<file path="src/rtl/sram16_ctrl_if.sv">
// Request/response bus between a client and the sram16_ctrl asynchronous-SRAM controller.
// The master issues word reads/writes; the slave returns read data with a one-cycle pulse.
interface sram16_ctrl_if #(
  parameter int unsigned ADDR_W = 18
);
  logic              in_valid;
  logic              in_ready;
  logic              in_rw;
  logic [ADDR_W-1:0] in_addr;
  logic [15:0]       in_wdata;
  logic [1:0]        in_wmask;
  logic              out_valid;
  logic [15:0]       out_rdata;

  modport master (
    output in_valid, in_rw, in_addr, in_wdata, in_wmask,
    input  in_ready, out_valid, out_rdata
  );

  modport slave (
    input  in_valid, in_rw, in_addr, in_wdata, in_wmask,
    output in_ready, out_valid, out_rdata
  );
endinterface

</file>
<file path="src/rtl/sram16_ctrl.sv">
// Single-port controller for a 16-bit asynchronous SRAM behind a registered bidirectional pad.
// All SRAM strobes and pad controls are registered; one request is in flight at a time.
module sram16_ctrl #(
  parameter int unsigned ADDR_W  = 18,
  parameter int unsigned RD_WAIT = 2,
  parameter int unsigned WR_WAIT = 2
) (
  input  logic              clock,
  input  logic              reset,
  sram16_ctrl_if.slave      bus,
  output logic [ADDR_W-1:0] sram_addr,
  output logic              sram_cs_n,
  output logic              sram_oe_n,
  output logic              sram_we_n,
  output logic              sram_ub_n,
  output logic              sram_lb_n,
  output logic [15:0]       io_write,
  output logic              io_write_enable,
  input  logic [15:0]       io_read
);

  localparam logic [3:0] RdLoad = 4'(RD_WAIT - 1);
  localparam logic [3:0] WrLoad = 4'(WR_WAIT - 1);

  typedef enum logic [2:0] {
    StIdle,
    StWrSetup,
    StWrPulse,
    StWrHold,
    StRdPulse,
    StRdSample
  } state_e;

  state_e            state_q;
  logic [3:0]        cnt_q;
  logic [ADDR_W-1:0] addr_q;
  logic [15:0]       wdata_q;
  logic              cs_n_q, oe_n_q, we_n_q, ub_n_q, lb_n_q, io_we_q;
  logic              out_valid_q;
  logic [15:0]       rdata_q;

  // Combinational so that a request can never be accepted while reset is high.
  assign bus.in_ready  = (state_q == StIdle) && !reset;
  assign bus.out_valid = out_valid_q;
  assign bus.out_rdata = rdata_q;

  assign sram_addr       = addr_q;
  assign sram_cs_n       = cs_n_q;
  assign sram_oe_n       = oe_n_q;
  assign sram_we_n       = we_n_q;
  assign sram_ub_n       = ub_n_q;
  assign sram_lb_n       = lb_n_q;
  assign io_write        = wdata_q;
  assign io_write_enable = io_we_q;

  // Each transition programs the strobes for the state being entered.
  always_ff @(posedge clock) begin
    if (reset) begin
      state_q     <= StIdle;
      cnt_q       <= '0;
      addr_q      <= '0;
      wdata_q     <= '0;
      cs_n_q      <= 1'b1;
      oe_n_q      <= 1'b1;
      we_n_q      <= 1'b1;
      ub_n_q      <= 1'b1;
      lb_n_q      <= 1'b1;
      io_we_q     <= 1'b0;
      out_valid_q <= 1'b0;
      rdata_q     <= '0;
    end else begin
      out_valid_q <= 1'b0;
      unique case (state_q)
        StIdle: begin
          if (bus.in_valid) begin
            addr_q <= bus.in_addr;
            cs_n_q <= 1'b0;
            if (bus.in_rw) begin
              state_q <= StWrSetup;
              wdata_q <= bus.in_wdata;
              ub_n_q  <= ~bus.in_wmask[1];
              lb_n_q  <= ~bus.in_wmask[0];
            end else begin
              state_q <= StRdPulse;
              cnt_q   <= RdLoad;
              oe_n_q  <= 1'b0;
              ub_n_q  <= 1'b0;
              lb_n_q  <= 1'b0;
            end
          end
        end
        StWrSetup: begin
          state_q <= StWrPulse;
          cnt_q   <= WrLoad;
          we_n_q  <= 1'b0;
          io_we_q <= 1'b1;
        end
        StWrPulse: begin
          if (cnt_q == 4'd0) begin
            state_q <= StWrHold;
            we_n_q  <= 1'b1;
          end else begin
            cnt_q <= cnt_q - 4'd1;
          end
        end
        StWrHold: begin
          state_q <= StIdle;
          cs_n_q  <= 1'b1;
          ub_n_q  <= 1'b1;
          lb_n_q  <= 1'b1;
          io_we_q <= 1'b0;
        end
        StRdPulse: begin
          if (cnt_q == 4'd0) begin
            state_q <= StRdSample;
          end else begin
            cnt_q <= cnt_q - 4'd1;
          end
        end
        StRdSample: begin
          state_q     <= StIdle;
          rdata_q     <= io_read;
          out_valid_q <= 1'b1;
          cs_n_q      <= 1'b1;
          oe_n_q      <= 1'b1;
          ub_n_q      <= 1'b1;
          lb_n_q      <= 1'b1;
        end
        default: state_q <= StIdle;
      endcase
    end
  end

endmodule

</file>
<file path="src/flat_wrapper.sv">
// flat-port wrapper written by rule: the top's interface ports become plain ports
module sram16_ctrl_flat 
#(
  parameter int unsigned ADDR_W  = 18,
  parameter int unsigned RD_WAIT = 2,
  parameter int unsigned WR_WAIT = 2
)
  (clock, reset, sram_addr, sram_cs_n, sram_oe_n, sram_we_n, sram_ub_n, sram_lb_n, io_write, io_write_enable, io_read, bus_in_valid, bus_in_rw, bus_in_addr, bus_in_wdata, bus_in_wmask, bus_in_ready, bus_out_valid, bus_out_rdata);
  sram16_ctrl_if #(.ADDR_W(ADDR_W)) bus_i ();
  input  logic clock;
  input  logic reset;
  output logic [ADDR_W-1:0] sram_addr;
  output logic sram_cs_n;
  output logic sram_oe_n;
  output logic sram_we_n;
  output logic sram_ub_n;
  output logic sram_lb_n;
  output logic [15:0] io_write;
  output logic io_write_enable;
  input  logic [15:0] io_read;
  input wire logic [$bits(bus_i.in_valid)-1:0] bus_in_valid;
  input wire logic [$bits(bus_i.in_rw)-1:0] bus_in_rw;
  input wire logic [$bits(bus_i.in_addr)-1:0] bus_in_addr;
  input wire logic [$bits(bus_i.in_wdata)-1:0] bus_in_wdata;
  input wire logic [$bits(bus_i.in_wmask)-1:0] bus_in_wmask;
  output wire logic [$bits(bus_i.in_ready)-1:0] bus_in_ready;
  output wire logic [$bits(bus_i.out_valid)-1:0] bus_out_valid;
  output wire logic [$bits(bus_i.out_rdata)-1:0] bus_out_rdata;
  assign bus_i.in_valid = bus_in_valid;
  assign bus_i.in_rw = bus_in_rw;
  assign bus_i.in_addr = bus_in_addr;
  assign bus_i.in_wdata = bus_in_wdata;
  assign bus_i.in_wmask = bus_in_wmask;
  assign bus_in_ready = bus_i.in_ready;
  assign bus_out_valid = bus_i.out_valid;
  assign bus_out_rdata = bus_i.out_rdata;
  sram16_ctrl #(.ADDR_W(ADDR_W), .RD_WAIT(RD_WAIT), .WR_WAIT(WR_WAIT)) u_core (.clock(clock), .reset(reset), .bus(bus_i), .sram_addr(sram_addr), .sram_cs_n(sram_cs_n), .sram_oe_n(sram_oe_n), .sram_we_n(sram_we_n), .sram_ub_n(sram_ub_n), .sram_lb_n(sram_lb_n), .io_write(io_write), .io_write_enable(io_write_enable), .io_read(io_read));
endmodule
</file>
<file path="config.mk">
export PLATFORM = asap7
export DESIGN_NAME = sram16_ctrl_flat
export DESIGN_NICKNAME = d
export VERILOG_FILES = /design/src/rtl/sram16_ctrl_if.sv /design/src/rtl/sram16_ctrl.sv /design/src/flat_wrapper.sv
export SDC_FILE = /design/constraint.sdc
export NUM_CORES = 1
export LEC_CHECK = 0
export BUFFER_PORTS_ARGS = -buffer_cell BUFx2_ASAP7_75t_R
export CORE_MARGIN = 2
export CORE_UTILIZATION = 45
export CORNER = TC
export CTS_CLUSTER_SIZE = 14
export DETAILED_ROUTE_END_ITERATION = 8
export PLACE_DENSITY = 0.76
export SLEW_MARGIN = 20
export SYNTH_ARGS = -nofsm -noshare
export SYNTH_HDL_FRONTEND = slang
export SYNTH_SLANG_ARGS = --single-unit
export TNS_END_PERCENT = 50
</file>
<file path="constraint.sdc">
# times in ps, capacitances in fF
create_clock -name clock -period 710 [get_ports clock]
set_input_delay 0 -clock clock [delete_from_list [all_inputs] [get_ports clock]]
set_output_delay 0 -clock clock [all_outputs]
set_load 1 [all_outputs]
</file>
==> metrics.md, run 1 <==
| Metric | Value |
|---|---|
| Status | `finished clean` |
| Mapped Cells | `311` |
| Port buffer count | `between 100 and 150` |
| VDD IR max | `around 2000 uV` |
| First-pass GRT wire length | `roughly 1.7 mm` |
| Fmax | `2740 MHz` |
| Clock transition at path regs | `36 ps` |
| GRT Total Usage | `7.01%` |
| Register area share after synthesis | `46.5%` |
| Area of the die | `181 um^2` |
| Min setup slack post-route | `around 340 ps` |
| Root buf cell | `BUFx2` |
| Die height | `13.4 um` |
| Cell Count, Final, Fillers Out | `650` |
| Commonest non-fill, non-tap cells in the layout | `283 x BUFx2, 67 x INVx1, 64 x DFFHQNx1` |
| Area Growth Syn to Fin | `55.6%` |
| Busiest layer in global routing | `M3` |
| Antenna Violating Nets Remaining | `0` |
| Synth top area share | `46.5%` |
| Dpl cells | `474` |
| Vias in the first global route | `3509` |
| Io pins | `114` |
| Synth area leaders | `DFFHQNx1 47%, OA211x2 16%, INVx1 7.3%, AO21x1 5.2%, NAND2x1 4.4%` |
| Total power | `approximately 0.35 mW` |
| Synth warnings | `1` |
| Min Tclk post-route | `365 ps` |
| Post-synthesis adder-cell area fraction | `0%` |
| Post-CTS sizing | `0` |
| Final wirelength | `approximately 1.2 mm` |
| Synthesis-stage register bit count | `64` |
| # DRC | `0` |
| Setup TNS | `0 ps` |
| WL per Instance | `around 1.8 um` |
| CTS tree | `built` |
| Worst Clk Skew | `approximately 5.6 ps` |
| Worst hold path type | `input pin to flip-flop` |
| Clock sink count | `between 60 and 70` |
| Largest family of logic cells by synthesized area | `compound AO/OA/AOI/OAI gates` |
| Largest net degree at the start of global routing | `35` |
| Mapped Nets | `367` |
| RePlAce Congestion | `0.532` |
| CTS buffer count | `9` |
| Max Root-Sink Buffers | `2` |
| DR vias | `around 3900` |
| Register area | `~19 um^2` |
| Final slew viol count | `0` |
| Die width | `13.4 um` |
| Layout net count | `633` |
| Post-layout util | `between 70 and 80%` |
| Power density cells | `between 5000 and 6000 mW/mm^2` |
| Multi-input gate area | `16.3 um^2` |
| Avg Cell Area, Syn | `0.129 um^2` |
| Final setup vio count | `0` |
| Core area | `85.8 um^2` |
| Initial DRC count | `119` |
| Worst hold slack | `4.92 ps` |
| Placement Cell Area | `48.6 um^2` |
| Yosys cell types | `25` |
| Crit path capture type | `flip-flop` |
| Fill count | `409` |
| GR Overflow Total | `0` |
| Initial Utilization | `46.8%` |
| Worst endpoint required time | `773 ps` |
| M4 usage | `under 10%` |
| Simple-gate share of the synthesized area | `13.5%` |
| Final worst-path cycle share | `about half` |
| Via-to-Cell Ratio | `6.02` |
| Post-synth ARST share | `0%` |
| Total of max-cap violations | `0` |
| Setup CP Type | `flip-flop to flip-flop` |
| Pre-CTS WS | `370 ps` |
| Data arrival, critical path | `428 ps` |
| Critical-path maximum fanout | `27` |
| Post-synthesis xor/xnor area fraction | `between 1 and 1.5%` |
| Yosys top cell by area | `DFFHQNx1` |
| GR Layer Usage M3 | `14.2%` |
| Main synth FF type | `DFFHQNx1` |
| Rel. slew slack | `52.4%` |
| Global routing usage on M2 | `14.0%` |
| Leak | `59.5 nW` |
| Layout cell share with drive strength beyond 1 | `64.8%` |
| Final instance area | `62.4 um^2` |
| CP max stage delay | `111 ps` |
| Synthesized cell area | `~40 um^2` |
| Cell Rows | `34` |
| Final hold vios | `0` |
| Commonest non-fill, non-tap cell in the layout | `BUFx2` |
| First-pass DRT Iterations | `4` |
| Tightest Pin Transition | `about 150 ps` |
| DP Wirelength | `732 um` |
| Slowest stage cell, crit path | `DFFHQNx1` |
| Worst-Skew Late Latency | `roughly 63 ps` |
| ANT cells | `0` |
| Critical Path Start Type | `flip-flop` |
| CP Cell Sequence | `AND4x1 -> BUFx3 -> NAND2x2 -> OA211x2 -> BUFx2` |
| RSZ-0062 raised after global routing | `false` |
| H-tree Lvls | `3` |
| Area fraction in compound gates after synthesis | `roughly a quarter` |
-- flip-flops by register name, indices dropped and copies added, names as in the netlist, 3 cells and up --
register / count
u_core.sram_addr: 18
u_core.state_q: 3
u_core.bus.out_rdata: 16
u_core.io_write: 16
u_core.cnt_q: 4
-- routing by layer --
metal / wire (um) / share of wire (%)
M5: 71 / 6.2
M3: 579 / 50
M2: 390 / 34
M6: 0 / 0
M4: 110 / 9.6
M7: 0 / 0
-- layout make-up --
class | instances | share of cell area, %
inverters | 68 | 4.79
clock buffers | 13 | 2.90
multi-input cells | 157 | 26.1
well taps | 68 | 3.18
clock inverters | 3 | 0.491
flip-flops and latches | 64 | 29.9
repair buffers | 277 | 32.6
-- cell usage after synthesis, types with 3 or more instances --
| library cell | number |
|---|---|
| NOR2x1 | 4 |
| AO221x1 | 3 |
| AND4x1 | 4 |
| AO32x1 | 3 |
| BUFx2 | 9 |
| INVx1 | 67 |
| NAND2x1 | 20 |
| DFFHQNx1 | 64 |
| BUFx3 | 4 |
| OA211x2 | 55 |
| BUFx4f | 5 |
| AO21x1 | 24 |
| BUFx6f | 4 |
| AND3x1 | 7 |
| OR2x2 | 18 |
| AND2x2 | 3 |
| AOI21x1 | 3 |
| OA21x2 | 3 |
-- kinds of logic after synthesis --
kind of cell | Yosys count
compound gates | 94
buf+inv | 90
flops | 64
simple gates | 60
xor+xnor | 3
-- path summary, 6_finish.rpt --
path	start	endpoint	slack, ps	cells past startpoint
worst max register to register	u_core.state_q[2]	u_core.io_write[2]	345	5
worst min-delay path	reset	u_core.bus.out_valid	5	5
worst min register to register	u_core.sram_oe_n	u_core.sram_oe_n	72	2
worst max-delay path	u_core.state_q[2]	u_core.io_write[2]	345	5
-- report_power, final --
group	switching (mW)	total (mW)	internal (mW)
combinational	0.0494	0.118	0.0688
clock	0.0430	0.0934	0.0504
sequential	0.00967	0.140	0.130
total	0.102	0.352	0.250
-- worst max-delay path, delay by kind of cell, from the launching register on --
kind	cells	cell delay, ps
flip-flops	1	111
AO/OA/AOI/OAI	1	45
buffers and inverters	2	78
AND/OR/NAND/NOR	2	119
-- what timing repair did --
| action | in CTS | in global routing |
|---|---|---|
| hold endpoints to repair | 57 | 21 |
| setup endpoints to repair | 0 | 0 |
| setup buffers | 0 | 0 |
| hold buffers | 103 | 57 |
Note: power is estimated with default switching activity, not from simulation.
==> run 2: changes to the inputs <==
--- a/config.mk
+++ b/config.mk
@@ -5,13 +5,14 @@
 export SDC_FILE = /design/constraint.sdc
 export NUM_CORES = 1
 export LEC_CHECK = 0
+export ABC_AREA = 1
 export BUFFER_PORTS_ARGS = -buffer_cell BUFx2_ASAP7_75t_R
 export CORE_MARGIN = 2
 export CORE_UTILIZATION = 45
 export CORNER = TC
 export CTS_CLUSTER_SIZE = 14
 export DETAILED_ROUTE_END_ITERATION = 8
-export PLACE_DENSITY = 0.76
+export PLACE_DENSITY = 0.75
 export SLEW_MARGIN = 20
 export SYNTH_ARGS = -nofsm -noshare
 export SYNTH_HDL_FRONTEND = slang
==> constraint.sdc (replaced) <==
# times in ps, capacitances in fF
create_clock -name clock -period 350 [get_ports clock]
set_input_delay 0 -clock clock [delete_from_list [all_inputs] [get_ports clock]]
set_output_delay 0 -clock clock [all_outputs]
set_load 1 [all_outputs]
==> metrics.md, run 2 <==
| Metric | Value |
|---|---|
| Largest net degree at the start of global routing | `48` |
| RePlAce Congestion | `0.538` |
| Fmax | `3040 MHz` |
| First-pass DRT Iterations | `3` |
| Final worst-path cycle share | `94.1%` |
| Worst setup path endpoint | `u_core.io_write[7]` |
| Die width | `13.6 um` |
| Critical-path maximum fanout | `15` |
| Final wirelength | `1.18 mm` |
| GR Overflow Total | `0` |
| M2 wire length | `375 um` |
| Power density cells | `15300 mW/mm^2` |
| Worst r2r src | `u_core.state_q[1]` |
| H-tree Lvls | `3` |
| Commonest non-fill, non-tap cell in the layout | `BUFx2` |
| Critical Path Start Type | `flip-flop` |
| M3 Wirelength | `615 um` |
| Synthesis-stage register bit count | `64` |
| P_int | `around 0.63 mW` |
| Synth warnings | `1` |
| Placement Cell Area | `between 50 and 60 um^2` |
| Status | `finished clean` |
| RSZ-0062 raised after global routing | `false` |
| Reg2Reg Depth | `10` |
| Leak | `58.9 nW` |
| Initial DRC count | `33` |
| Hold_buf cts | `103` |
| DR vias | `3939` |
| Synthesized cell area | `41.6 um^2` |
| Vias in the first global route | `3521` |
| Main synth FF type | `DFFHQNx1` |
| VDD IR max | `roughly 4400 uV` |
| Sw Ratio | `36.5%` |
| Critical path depth | `10` |
| Antenna Violating Nets Remaining | `0` |
| Top-count cell post-synth | `INVx1` |
| Combinational share of power | `between 40% and 50%` |
| Switch Pwr | `0.363 mW` |
| Final setup vio count | `0` |
| Setup TNS | `0 ps` |
| Total power | `0.996 mW` |
| Yosys cell types | `24` |
| Slowest stage cell, crit path | `DFFHQNx1` |
| Initial Utilization | `between 40% and 50%` |
| Total of max-cap violations | `0` |
| Clock sink count | `64` |
| # DRC | `0` |
| WHS Path Cells | `6` |
| Fill count | `409` |
| CP Cell Sequence | `NAND2x2 -> NOR2x2 -> NAND2x2 -> INVx3 -> NAND2x2 -> BUFx6f -> OAI21x1 -> BUFx2 -> AOI21x1 -> BUFx2` |
| Setup CP Type | `flip-flop to flip-flop` |
| Flip-flop count of the largest register after layout | `18` |
| Crit Reg-Reg Endpoint | `u_core.io_write[7]` |
| Register area | `18.7 um^2` |
| Worst endpoint required time | `401 ps` |
| DP Wirelength | `755 um` |
| Tightest Pin Transition | `89.3 ps` |
| Clock transition at path regs | `35 ps` |
| Layout net count | `658` |
| Via-to-Cell Ratio | `5.83` |
| Cell Rows | `35` |
| CP bufs+invs | `4` |
| Register area share after synthesis | `44.9%` |
| Mapped Cells | `319` |
| Post-CTS sizing | `0` |
| Crit path capture type | `flip-flop` |
| Final hold vios | `0` |
| Post-synth ARST share | `0%` |
| Core area | `90.3 um^2` |
| CTS buffer count | `9` |
| Synth cell count leaders | `73 x INVx1, 64 x DFFHQNx1, 56 x OA21x2` |
| Synth top area share | `44.9%` |
| Min Tclk post-route | `329 ps` |
| Cell Count, Final, Fillers Out | `~680` |
| CP max stage delay | `83 ps` |
| Sequential power share | `36.1%` |
| Port buffer count | `113` |
| Die height | `roughly 14 um` |
| Worst hold path type | `input pin to flip-flop` |
| Worst-Skew Late Latency | `64 ps` |
| GRT Total Usage | `7.20%` |
| Max Root-Sink Buffers | `2` |
| Setup crit start | `u_core.state_q[1]` |
| Synth area leaders | `DFFHQNx1 45%, OA21x2 14%, AOI21x1 7.9%, INVx1 7.7%, OAI21x1 7.0%` |
| WL M4 | `111 um` |
| ANT cells | `0` |
| Final slew viol count | `0` |
| Data arrival, critical path | `about 380 ps` |
| Dpl cells | `around 500` |
| Final instance area | `64.9 um^2` |
| Io pins | `114` |
| Avg Cell Area, Syn | `0.130 um^2` |
| Rel. slew slack | `72.1%` |
| Mapped Nets | `around 380` |
| Worst Clk Skew | `just over 6 ps` |
| WL per Instance | `between 1.5 and 2 um` |
| Post-CTS Setup Inserts | `0` |
| Layout cell share with drive strength beyond 1 | `61.1%` |
| Yosys top cell by area | `DFFHQNx1` |
| Area Growth Syn to Fin | `55.9%` |
| Commonest non-fill, non-tap cells in the layout | `292 x BUFx2, 72 x INVx1, 64 x DFFHQNx1` |
| First-pass GRT wire length | `1.70 mm` |
| Multi-input gate area | `17.8 um^2` |
| Clock share of power | `between 15 and 20%` |
| Area of the die | `between 150 and 200 um^2` |
| Flop-to-flop setup slack | `21 ps` |
| CTS tree | `built` |
| Top cell by count, worst path | `NAND2x2` |
| Root buf cell | `BUFx2` |
| Crit-path leading delay family | `simple AND/OR/NAND/NOR gates` |
## run 2: changes by cell type after synthesis, moves of 8 or more
cell     previous run  this run
NAND2x1            20        12
AOI21x1             3        28
AO21x1             24         6
AO22x1              0         8
OR2x2              18         0
OA211x2            55         0
OAI21x1             2        25
OA21x2              3        56
## run 2: per-layer routing
layer,GRT usage [%],vias up,share of wire (%)
M7,0,-,0
M6,0,0,0
M5,4.06,0,6.5
M4,2.68,84,9.4
M3,15.0,245,52
M2,13.4,2033,32
M1,-,1577,-
## run 2: final cells by class
cell class | instances | share of cell area [%]
Timing Repair Buffer | 288 | 32.7
Sequential cell | 64 | 28.8
Inverter | 75 | 5.17
Tap cell | 70 | 3.15
Multi-Input combinational cell | 164 | 27.4
Clock buffer | 15 | 2.79
## run 2: how the worst min path moves through the flow
stage,startpoint,end,slack (ps)
6_report,bus_in_wdata[15],u_core.io_write[15],3
5_1_grt,bus_in_wdata[4],u_core.io_write[4],-1
4_1_cts,reset,u_core.cnt_q[1],-40
3_5_place_dp,io_read[7],u_core.bus.out_rdata[7],24
3_3_place_gp,io_read[7],u_core.bus.out_rdata[7],24
2_1_floorplan,bus_in_wdata[0],u_core.io_write[0],6
## run 2: power groups by stage
stage	registers [mW]	clock network, mW	logic [mW]
2_1_floorplan	0.363	0	0.330
3_5_place_dp	0.370	0	0.416
4_1_cts	0.359	0.168	0.446
6_report	0.359	0.168	0.469
5_1_grt	0.362	0.177	0.493
3_3_place_gp	0.369	0	0.413
## run 2: stage by stage
stage / setup WS (ps) / hold WS, ps / util, %
floorplan: 101 / 6.28 / -
global placement: 70.4 / 23.6 / 56.2
detailed placement: 61.3 / 23.8 / 56.2
CTS: 24.3 / -39.6 / 66.5
global route: 9.66 / -1.21 / 71.8
finish: 20.6 / 2.60 / 71.8
## run 2: worst register-to-register path, delay by kind of cell, from the launching register on
kind | cells | stage delay (ps)
and+or+nand+nor | 4 | 111
DFF | 1 | 83
buffers and inverters | 4 | 97
AOI/OAI and AO/OA | 2 | 26
## run 2: logic make-up (layout without fill, tap and decap cells)
kind of cell              Yosys count  count (layout)  share of synthesized area (%)
and+or+nand+nor                    39              39                           9.64
buffers and inverters              91             378                           12.3
xor gates and xnor gates            2               2                          0.771
DFF                                64              64                           44.9
AOI/OAI and AO/OA                 123             123                           32.4
==> run 3: changes to the inputs <==
--- a/config.mk
+++ b/config.mk
@@ -7,6 +7,7 @@
 export LEC_CHECK = 0
 export ABC_AREA = 1
 export BUFFER_PORTS_ARGS = -buffer_cell BUFx2_ASAP7_75t_R
+export CORE_ASPECT_RATIO = 0.7
 export CORE_MARGIN = 2
 export CORE_UTILIZATION = 45
 export CORNER = TC
==> metrics.md, run 3 (same netlist as run 2, synthesis figures left out) <==
| Metric | Value |
|---|---|
| Final slew viol count | `0` |
| Area Growth Syn to Fin | `51.1%` |
| Vias in the first global route | `3559` |
| Power density cells | `15800 mW/mm^2` |
| Crit path capture type | `flip-flop` |
| Post-CTS Setup Inserts | `0` |
| Max Root-Sink Buffers | `2` |
| WL per Instance | `1.73 um` |
| M2 wire length | `396 um` |
| CP Cell Sequence | `NAND2x2 -> NOR2x2 -> NAND2x2 -> INVx3 -> NAND2x2 -> BUFx6f -> OAI21x1 -> BUFx2 -> AOI21x1` |
| Root buf cell | `BUFx4` |
| Setup TNS | `0 ps` |
| M3 Wirelength | `between 500 and 600 um` |
| H-tree Lvls | `3` |
| Layout net count | `about 630` |
| Data arrival, critical path | `374 ps` |
| Critical-path maximum fanout | `26` |
| Antenna Violating Nets Remaining | `0` |
| Initial Utilization | `between 40% and 50%` |
| Total of max-cap violations | `0` |
| Tightest Pin Transition | `~130 ps` |
| Commonest non-fill, non-tap cells in the layout | `258 x BUFx2, 72 x INVx1, 64 x DFFHQNx1` |
| Flip-flop count of the largest register after layout | `18` |
| Fmax | `3070 MHz` |
| Die height | `12.0 um` |
| Min Tclk post-route | `326 ps` |
| Post-CTS sizing | `0` |
| Worst-Skew Late Latency | `61 ps` |
| Crit-path leading delay family | `simple AND/OR/NAND/NOR gates` |
| GRT Total Usage | `7.06%` |
| Slowest stage cell, crit path | `DFFHQNx1` |
| Rel. slew slack | `60.3%` |
| Status | `finished clean` |
| Die width | `15.5 um` |
| Setup CP Type | `flip-flop to flip-flop` |
| Top cell by count, worst path | `NAND2x2` |
| Clock share of power | `18.6%` |
| Switch Pwr | `0.357 mW` |
| Initial DRC count | `51` |
| Area of the die | `187 um^2` |
| Sw Ratio | `between 30 and 40%` |
| Cell Rows | `29` |
| CTS buffer count | `9` |
| CP max stage delay | `79 ps` |
| GR Overflow Total | `0` |
| Worst endpoint required time | `398 ps` |
| Final wirelength | `1.11 mm` |
| Critical Path Start Type | `flip-flop` |
| DR vias | `3698` |
| Io pins | `114` |
| RSZ-0062 raised after global routing | `false` |
| Port buffer count | `113` |
| Core area | `roughly 89 um^2` |
| VDD IR max | `4340 uV` |
| ANT cells | `0` |
| WL M4 | `between 100 and 150 um` |
| Final hold vios | `0` |
| Commonest non-fill, non-tap cell in the layout | `BUFx2` |
| Worst Clk Skew | `2.93 ps` |
| DP Wirelength | `741 um` |
| Clock transition at path regs | `22 ps` |
| RePlAce Congestion | `0.556` |
| Final setup vio count | `0` |
| Pre-CTS WS | `44.7 ps` |
| CTS tree | `built` |
| Sequential power share | `between 30 and 40%` |
| # DRC | `0` |
| Largest net degree at the start of global routing | `between 40 and 50` |
| First-pass GRT wire length | `between 1.5 and 2 mm` |
| Via-to-Cell Ratio | `slightly below 6` |
| Combinational share of power | `45.2%` |
| P_int | `about 0.63 mW` |
| Min setup slack post-route | `between 20 and 25 ps` |
| Layout cell share with drive strength beyond 1 | `59.4%` |
| Final worst-path cycle share | `93.1%` |
| Worst hold path type | `input pin to flip-flop` |
| CP bufs+invs | `3` |
| Clock sink count | `64` |
| Hold_buf cts | `about 100` |
| Leak | `between 50 and 60 nW` |
| First-pass DRT Iterations | `4` |
[run 3: changes by cell type in the layout (fill, tap and decap cells not counted), sizes merged]
cell  previous run  this run
BUF            303       276
INV             75        77
[run 3: path summary, 6_finish.rpt]
path	startpoint	to	slack, ps	depth (start not counted)
max	u_core.state_q[1]	u_core.io_write[2]	24	9
min	bus_in_valid	u_core.sram_addr[12]	0.3	4
max reg2reg	u_core.state_q[1]	u_core.io_write[2]	24	9
min reg2reg	u_core.io_write[11]	u_core.io_write[11]	53	1
[run 3: layout make-up]
class / instances / area (um^2)
multi-input cells: 164 / 17.8
fillers: 463 / 26.3
flip-flops and latches: 64 / 18.7
clock buffers: 14 / 1.91
inverters: 75 / 3.35
repair buffers: 262 / 19.3
clock inverters: 2 / 0.175
well taps: 58 / 1.69
[run 3: routing by layer]
layer	up-vias	GRT usage (%)	share of wire, %
M1	1526	-	-
M2	1880	13.7	36
M3	221	14.2	48
M4	71	3.63	9.9
M5	0	2.97	5.9
M6	0	0	0
M7	-	0	0
[run 3: worst min-delay path, cell delays in order]
cell and delay, ps:
BUFx2 18, NAND2x2 13, INVx3 17, OA21x2 28
[run 3: power by group through the flow]
stage / registers, mW / logic, mW / clock network (mW)
after global routing: 0.362 / 0.473 / 0.193
after global placement: 0.369 / 0.408 / 0
after CTS: 0.359 / 0.441 / 0.187
final: 0.359 / 0.448 / 0.185
after detailed placement: 0.369 / 0.412 / 0
after floorplan: 0.363 / 0.330 / 0
[run 3: metrics by stage]
step	hold WS (ps)	power, mW	instances	cell area [um^2]	util, %
detailed placement	23.9	0.781	478	50.2	56.3
floorplan	6.28	0.693	319	41.6	-
global placement	23.7	0.777	478	50.2	56.3
finish	0.266	0.992	639	62.9	70.5
global route	0.245	1.03	639	62.9	70.5
CTS	-33.7	0.987	596	59.7	67.0
